## config.mk

```make
export PLATFORM = ihp-sg13g2
export DESIGN_NAME = column_carry_resolve
export DESIGN_NICKNAME = d
export VERILOG_FILES = /design/src/rtl/column_carry_resolve_pkg.sv /design/src/rtl/column_carry_resolve.sv
export SDC_FILE = /design/constraint.sdc
export NUM_CORES = 1
export LEC_CHECK = 0
export BUFFER_PORTS_ARGS = -buffer_cell sg13g2_buf_4
export CAP_MARGIN = 20
export CELL_PAD_IN_SITES_DETAIL_PLACEMENT = 0
export CELL_PAD_IN_SITES_GLOBAL_PLACEMENT = 1
export CORE_MARGIN = 22
export CORE_UTILIZATION = 40
export CTS_BUF_LIST = sg13g2_buf_4 sg13g2_buf_8
export DETAILED_ROUTE_END_ITERATION = 7
export PLACE_DENSITY_LB_ADDON = 0.25
export SYNTH_ARGS = -nofsm -noshare
export SYNTH_HDL_FRONTEND = slang
export SYNTH_SLANG_ARGS = --single-unit
```

## constraint.sdc

```tcl
create_clock -name clk -period 2.4 [get_ports clk]
set_input_delay 0.12 -clock clk [delete_from_list [all_inputs] [get_ports clk]]
set_output_delay 0.12 -clock clk [all_outputs]
set_load 0.03 [all_outputs]
```

## src/rtl/column_carry_resolve_pkg.sv

```systemverilog
// Shared widths and types for the column carry-resolve stage.
package column_carry_resolve_pkg;

  localparam int unsigned LIMB_W     = 17;
  localparam int unsigned NUM_LIMBS_P = 64;
  localparam int unsigned CARRY_W    = 5;

  typedef logic [LIMB_W-1:0] limb_t;
  typedef logic [LIMB_W+3:0] colsum_t;

endpackage

```

## src/rtl/column_carry_resolve.sv

```systemverilog
// Serial carry resolution: redundant N+4-bit column sums in, normalised N-bit limbs out,
// with one flush limb per frame holding the residual carry.
module column_carry_resolve
  import column_carry_resolve_pkg::*;
#(
  parameter int unsigned N         = LIMB_W,
  parameter int unsigned NUM_LIMBS = NUM_LIMBS_P,
  parameter int unsigned CW        = CARRY_W
) (
  input  logic         clk,
  input  logic         rst_n,
  input  logic         col_valid_in,
  output logic         col_ready_out,
  input  logic [N+3:0] col_data_in,
  input  logic         col_last_in,
  output logic         limb_valid_out,
  input  logic         limb_ready_in,
  output logic [N-1:0] limb_data_out,
  output logic         limb_last_out,
  output logic         frame_err_out
);

  localparam int unsigned TW   = N + 5;
  localparam int unsigned CNTW = (NUM_LIMBS > 1) ? $clog2(NUM_LIMBS) : 1;
  localparam logic [CNTW-1:0] CNT_MAX = CNTW'(NUM_LIMBS - 1);

  localparam logic [0:0] RUN   = 1'b0;
  localparam logic [0:0] FLUSH = 1'b1;

  logic [0:0]      state_q, state_d;
  logic [CW-1:0]   carry_q, carry_d;
  logic [CNTW-1:0] cnt_q, cnt_d;
  logic            valid_q, valid_d;
  logic [N-1:0]    data_q, data_d;
  logic            last_q, last_d;
  logic            err_q, err_d;

  logic            out_free;
  logic            accept;
  logic [TW-1:0]   sum;

  always_ff @(posedge clk or negedge rst_n) begin
    if (!rst_n) begin
      state_q <= RUN;
      carry_q <= '0;
      cnt_q   <= '0;
      valid_q <= 1'b0;
      data_q  <= '0;
      last_q  <= 1'b0;
      err_q   <= 1'b0;
    end else begin
      state_q <= state_d;
      carry_q <= carry_d;
      cnt_q   <= cnt_d;
      valid_q <= valid_d;
      data_q  <= data_d;
      last_q  <= last_d;
      err_q   <= err_d;
    end
  end

  // Ready depends only on state and downstream ready, never on col_valid_in.
  always_comb begin
    out_free      = !valid_q || limb_ready_in;
    col_ready_out = (state_q == RUN) && out_free;
    accept        = col_valid_in && col_ready_out;
    sum           = TW'(col_data_in) + TW'(carry_q);

    state_d = state_q;
    carry_d = carry_q;
    cnt_d   = cnt_q;
    valid_d = valid_q;
    data_d  = data_q;
    last_d  = last_q;
    err_d   = err_q;

    case (state_q)
      RUN: begin
        if (accept) begin
          data_d  = sum[N-1:0];
          carry_d = sum[N+CW-1:N];
          valid_d = 1'b1;
          last_d  = 1'b0;
          if (cnt_q != CNT_MAX) cnt_d = cnt_q + CNTW'(1);
          if (col_last_in) begin
            if (cnt_q != CNT_MAX) err_d = 1'b1;
            state_d = FLUSH;
          end
        end else if (out_free) begin
          valid_d = 1'b0;
        end
      end
      FLUSH: begin
        if (out_free) begin
          data_d  = N'(carry_q);
          last_d  = 1'b1;
          valid_d = 1'b1;
          carry_d = '0;
          cnt_d   = '0;
          state_d = RUN;
        end
      end
      default: state_d = RUN;
    endcase
  end

  assign limb_valid_out = valid_q;
  assign limb_data_out  = data_q;
  assign limb_last_out  = last_q;
  assign frame_err_out  = err_q;

endmodule

```

==> run summary, run 1 <==
Rel. slew slack - 85.8%
Pwr Total - 1560 uW
Clock Tree Buf Depth - 2
Worst setup SP type - flop
Post-synthesis simple-gate area fraction - 25.1%
GR Util Metal2 - 13.5%
Metal4 GRT Util - 0%
Area delta synth->final - 24.8%
N_diodes - 0
Fin Setup TNS - 0 ns
Chip Width - 136 um
Global routing usage on Metal3 - 8.39%
Slowest cell on the critical path - o21ai_1
Vias after detailed routing - 1651
Hold path depth - 2
Flops & latches, synth - 32
Clock sink total - 32
Row cnt - 24
Hold_sp - col_valid_in
YS warnings - 1
Final min period - 1.33 ns
Multiplexer share of the synthesized area - 1.08%
Clk pin slew, worst setup/hold paths - 0.04 ns
Yosys cell types - 28
Core area - 0.00827 mm2
Reg2reg start - carry_q[3]
Initial antenna violation count - 0
# DRC - 0
Hold Vio Cnt, Final - 0
Initial detailed-routing violation count - 44
Worst r2r path cells - 6
Pwr dens - 372 mW/mm2
Initial Util - 40.5%
Post-CTS resize count - 0
Routed len/inst - 25.0 um
Critical Path, Cell by Cell - nand2_1 > o21ai_1 > buf_1 > o21ai_1 > xnor2_1 > o21ai_1
Post-synth top flop - dfrbpq_1
Avg Cell Area, Syn - 15.6 um2
Post-DP HPWL - 5710 um
Top-area cell type share of the netlist area - 46.7%
Min-Delay Endpoint - limb_valid_out
Clock network latency to the later pin of the worst-skew pair - 0.22 ns
Critical path type - flop to flop
Max-fanout violation count - 0
Period utilisation layout - 55.3%
All-layer global routing usage - 5.31%
Antenna viol nets, final - 0
Hold slack - 0.0656 ns
First-pass GRT wire length - 10500 um
Outcome - finished, final reports clean
Compound-Gate Fraction of Synth Area - 13.1%
Drt first pass iters - 4
Vias in the first global route - 1733
Layout cell share with drive strength beyond 1 - 21.7%
Fmax - 753 MHz
Synthesized-area fraction occupied by xor and xnor cells - 10.8%
Critical Path End Type - flop
Cts-stage hold buffer count - 0
Synth top cells by count - 34 x o21ai_1, 32 x dfrbpq_1, 25 x nand2_1
Worst min-delay path class - input port to flop
# nets final - 304
Clk root buf - buf_4
Post-CTS Setup Bufs - 0
Most common cell in the netlist - o21ai_1
Vias per cell - 5.98
Number of buffers added on ports - 46
Worst reg2reg path endpoint - limb_data_out[10]
Largest family of logic cells by synthesized area - simple AND/OR/NAND/NOR gates
Slew Viols, Final - 0
Worst path max stage delay - 0.32 ns
GRT busiest layer - Metal2
Detailed Route WL - 6910 um
Post-synth top area cell - dfrbpq_1
Synth Cell Area - 0.00335 mm2
Maximum vdd drop - 3.56 mV
Syn Inst Count - 215
Leakage - 0.277 uW
Clock Skew - 0.00401 ns
Synth area leaders - dfrbpq_1 47%, o21ai_1 9.2%, xor2_1 6.5%, nand2_1 5.4%, nand3_1 4.3%
Register area share after synthesis - 46.7%
IO Count - 47
H-tree levels - 3
Die H - 136 um
Total die area - 0.0184 mm2
Required time of the critical path - 2.49 ns
Max_cap viols - 0
Critical Path Most Common Cell - o21ai_1
CTS tree - built
CP arrival - 1.42 ns
Total CTS buffers - 9
# Taps - 0
Final Setup Violations - 0
Gpl congestion - 0.511
Largest net degree at the start of global routing - 9
Unrepaired setup endpoints after global routing - false
Net Count, Synth - 241
Gr ovfl total - 0
Slew at the pin with the worst max-slew slack - 0.355 ns
Crit path max fanout - 8
R2R setup slack - 1.07 ns
==> state kept, by name (all words and copies together) (netlist names) <==
register	cells
limb_last_out	1
frame_err_out	1
cnt_q	6
carry_q	5
limb_valid_out	1
state_q	1
limb_data_out	17
==> report_power, final <==
| part | total (uW) | switching (uW) | internal [uW] |
|---|---|---|---|
| Combinational | 378 | 206 | 172 |
| Sequential | 923 | 55.0 | 868 |
| Clock | 256 | 119 | 137 |
| Total | 1560 | 379 | 1180 |
==> worst max-delay path by stage <==
stage / depth (start not counted) / start / slack, ns / end
after floorplan: 7 / limb_valid_out / 1.30 / limb_data_out[15]
after global placement: 6 / carry_q[3] / 1.15 / limb_data_out[10]
after detailed placement: 6 / carry_q[3] / 1.11 / limb_data_out[10]
after CTS: 6 / carry_q[3] / 1.09 / limb_data_out[10]
after global routing: 6 / carry_q[3] / 0.96 / limb_data_out[10]
final: 6 / carry_q[3] / 1.07 / limb_data_out[10]
==> through the flow <==
stage               cell area [um2]  instances  setup WS [ns]  utilization (%)
detailed placement             4060        267           1.11             49.0
floorplan                      3350        215           1.30                -
CTS                            4190        276           1.09             50.6
global placement               4060        267           1.15             49.0
global route                   4190        276          0.964             50.6
finish                         4190        276           1.07             50.6
==> area by class of cell <==
cell class	count	area, um2
fillers	504	4090
inverters	7	38.1
repair buffers	60	769
flip-flops and latches	32	1570
clock buffers	9	131
multi-input cells	168	1680
==> cell families after synthesis <==
group                  Yosys count
AND/OR/NAND/NOR                 95
XOR/XNOR                        25
multiplexers                     2
flip-flops                      32
AO/OA/AOI/OAI                   46
buffers and inverters           15
==> cells in the final DEF (no fill, tap or decap), drive strengths merged, types with 8 or more instances in the layout <==
master,netlist,final
dfrbpq,32,32
xor2,15,15
xnor2,10,10
nand3,16,16
nand2,26,26
nor2,21,21
buf,8,69
o21ai,34,34
and2,8,8
==> critical path: cells and delay by family, from the launching register on <==
family                 cells  cell delay [ns]
AO/OA/AOI/OAI              3             0.50
XOR/XNOR                   1             0.12
buffers and inverters      1             0.24
flip-flops                 1             0.24
AND/OR/NAND/NOR            1             0.09
==> layer usage <==
layer,wire length [um],share of wire [%]
Metal2,3600,52
Metal4,131,1.9
Metal3,3170,46
Metal5,0,0
No activity file was read; power rests on OpenSTA's default activity.
==> inputs of run 2 (changes only) <==
- CORE_UTILIZATION: 40 -> 39
- clock period: 2.4 -> 1.15 ns (I/O delays scaled with it)
==> run 2 against run 1 <==
Against the previous run:
- via count up 3.5%
- first-iteration DRC count is 64% higher
- critical path depth grew 1
- clock power up 110%
- die area rose by 1.7%
- critical path type unchanged
==> run summary, run 2 (synthesized netlist as in run 1, its figures left out) <==
Outcome - finished, final reports clean (unchanged)
# nets final - 335 (was 304)
Initial detailed-routing violation count - 72 (was 44)
First-pass GRT wire length - 10500 um (about the same)
Final min period - 1.12 ns (was 1.33 ns)
N_diodes - 0 (unchanged)
Rel. slew slack - 90.6% (was 85.8%)
Worst setup SP type - flop (unchanged)
H-tree levels - 3 (unchanged)
All-layer global routing usage - 5.30% (was 5.31%)
Drt first pass iters - 4 (unchanged)
Die H - 137 um (was 136 um)
Period utilisation layout - 97.2% (was 55.3%)
Vias after detailed routing - 1708 (was 1651)
Final Setup Violations - 0 (unchanged)
Pwr dens - 741 mW/mm2 (was 372 mW/mm2)
Max FFs per register - 17 (unchanged)
Slew Viols, Final - 0 (unchanged)
IO Count - 47 (unchanged)
Vias in the first global route - 1746 (was 1733)
Area delta synth->final - 33.2% (was 24.8%)
Post-Layout Cell Count - 307 (was 276)
Metal4 WL - 79 um (was 131 um)
Clock Tree Buf Depth - 2 (unchanged)
Worst min-delay path class - input port to asynchronous set/reset pin (was input port to flop)
Total die area - 0.0187 mm2 (was 0.0184 mm2)
Core area - 0.00840 mm2 (was 0.00827 mm2)
Critical path launch point - carry_q[1] (was carry_q[3])
Vias per cell - 5.56 (was 5.98)
Gpl congestion - 0.517 (was 0.511)
Critical Path, Cell by Cell - nand3_1 > and4_1 > a21oi_2 > buf_1 > o21ai_1 > or4_1 > nand4_1 (was nand2_1 > o21ai_1 > buf_1 > o21ai_1 > xnor2_1 > o21ai_1)
Reg2reg start - carry_q[1] (was carry_q[3])
Initial Util - 39.9% (was 40.5%)
Gr ovfl total - 0 (unchanged)
Max_cap viols - 0 (unchanged)
Initial antenna violation count - 0 (unchanged)
Most common cell after layout, fill and taps aside - buf_4 (unchanged)
# placed instances - 285 (was 267)
Critical path type - flop to flop (unchanged)
Layout cell share with drive strength beyond 1 - 22.1% (was 21.7%)
Maximum vdd drop - 4.08 mV (was 3.56 mV)
Total CTS buffers - 9 (unchanged)
Detailed Route WL - 6800 um (was 6910 um)
Hold Vio Cnt, Final - 0 (unchanged)
Required time of the critical path - 1.25 ns (was 2.49 ns)
Critical Path End Type - flop (unchanged)
Slowest cell on the critical path - dfrbpq_2 (was o21ai_1)
Worst path max stage delay - 0.20 ns (was 0.32 ns)
Fin Setup TNS - 0 ns (unchanged)
Unrepaired setup endpoints after global routing - true (was false)
Top sig layer - Metal4 (unchanged)
Commonest cells after routing, fill and taps aside - 56 x buf_4, 39 x buf_1, 34 x o21ai_1 (was 55 x buf_4, 34 x o21ai_1, 32 x dfrbpq_1)
# DRC - 0 (unchanged)
Pwr Total - 3310 uW (was 1560 uW)
Max-fanout violation count - 0 (unchanged)
Clk root buf - buf_4 (unchanged)
Clock network latency to the later pin of the worst-skew pair - 0.23 ns (was 0.22 ns)
WL Metal2 - 3600 um (about the same)
Clock Skew - 0.00480 ns (was 0.00401 ns)
Clk pin slew, worst setup/hold paths - 0.04 ns (about the same)
Largest net degree at the start of global routing - 9 (unchanged)
Routed len/inst - 22.1 um (was 25.0 um)
Antenna viol nets, final - 0 (unchanged)
Leakage - 0.270 uW (was 0.277 uW)
Chip Width - 137 um (was 136 um)
# Taps - 0 (unchanged)
Number of buffers added on ports - 46 (unchanged)
Fmax - 894 MHz (was 753 MHz)
Post-route cell area - 0.00447 mm2 (was 0.00419 mm2)
CP arrival - 1.22 ns (was 1.42 ns)
Post-DP HPWL - 5510 um (was 5710 um)
Row cnt - 24 (unchanged)
Slew at the pin with the worst max-slew slack - 0.235 ns (was 0.355 ns)
Post-DP Area - 0.00420 mm2 (was 0.00406 mm2)
Crit path max fanout - 6 (was 8)
Clock sink total - 32 (unchanged)
CTS tree - built (unchanged)
Metal3 wire len - 3110 um (was 3170 um)
[run 2: cell count changes in the layout (fill, tap and decap cells not counted)]
cell	before	now
buf_1	14	39
dfrbpq_1	32	29
dfrbpq_2	0	3
buf_2	0	2
dlygate4sd3_1	0	2
buf_4	55	56
buf_8	0	1
nand2_1	25	24
nand2_2	1	2
[run 2: timing repair]
action | CTS | global route
setup endpoints to repair | 9 | 19
hold endpoints to repair | 1 | 1
setup buffers | 4 | 7
pin swaps | 1 | 11
hold buffers | 1 | 1
resized for setup | 0 | 6
gates cloned | 0 | 0
[run 2: cell type report]
type	instances	area, um2
Clock buffer	9	131
Fill cell	499	3940
Inverter	7	38.1
Multi-Input combinational cell	168	1690
Sequential cell	32	1570
Timing Repair Buffer	91	1040
[run 2: critical path, delay by kind of cell (launching register included)]
| kind | cells | cell delay [ns] |
|---|---|---|
| and+or+nand+nor | 4 | 0.43 |
| AOI/OAI and AO/OA | 2 | 0.24 |
| DFF | 1 | 0.20 |
| buffers and inverters | 1 | 0.12 |
[run 2: path summary, 6_finish.rpt]
| path | cells past startpoint | slack [ns] | endpoint |
|---|---|---|---|
| max in group asynchronous | 2 | 0.82 | cnt_q[1] |
| worst max-delay path | 7 | 0.03 | carry_q[2] |
| worst max register to register | 7 | 0.03 | carry_q[2] |
| min in group clk | 3 | 0.07 | limb_data_out[13] |
| worst min register to register | 2 | 0.29 | limb_data_out[11] |
| worst min-delay path | 1 | 0.03 | limb_data_out[10] |
[run 2: through the flow]
step	hold slack [ns]	util [%]	worst slack, ns
floorplan	0.154	-	0.0550
global placement	0.228	50.0	-0.0122
detailed placement	0.226	50.0	-0.0613
CTS	0.00932	52.1	-0.0105
global route	0.0134	53.2	-0.0530
finish	0.0283	53.2	0.0318
[run 2: routing by layer]
metal	global-route usage, %	up-vias
Metal4	0	0
Metal1	-	949
Metal2	13.6	737
Metal3	8.25	22
Metal5	0	-
[run 2: power breakdown]
part / switching, uW / internal [uW]
logic: 450 / 404
clock network: 254 / 285
registers: 99.6 / 1820
total: 804 / 2510
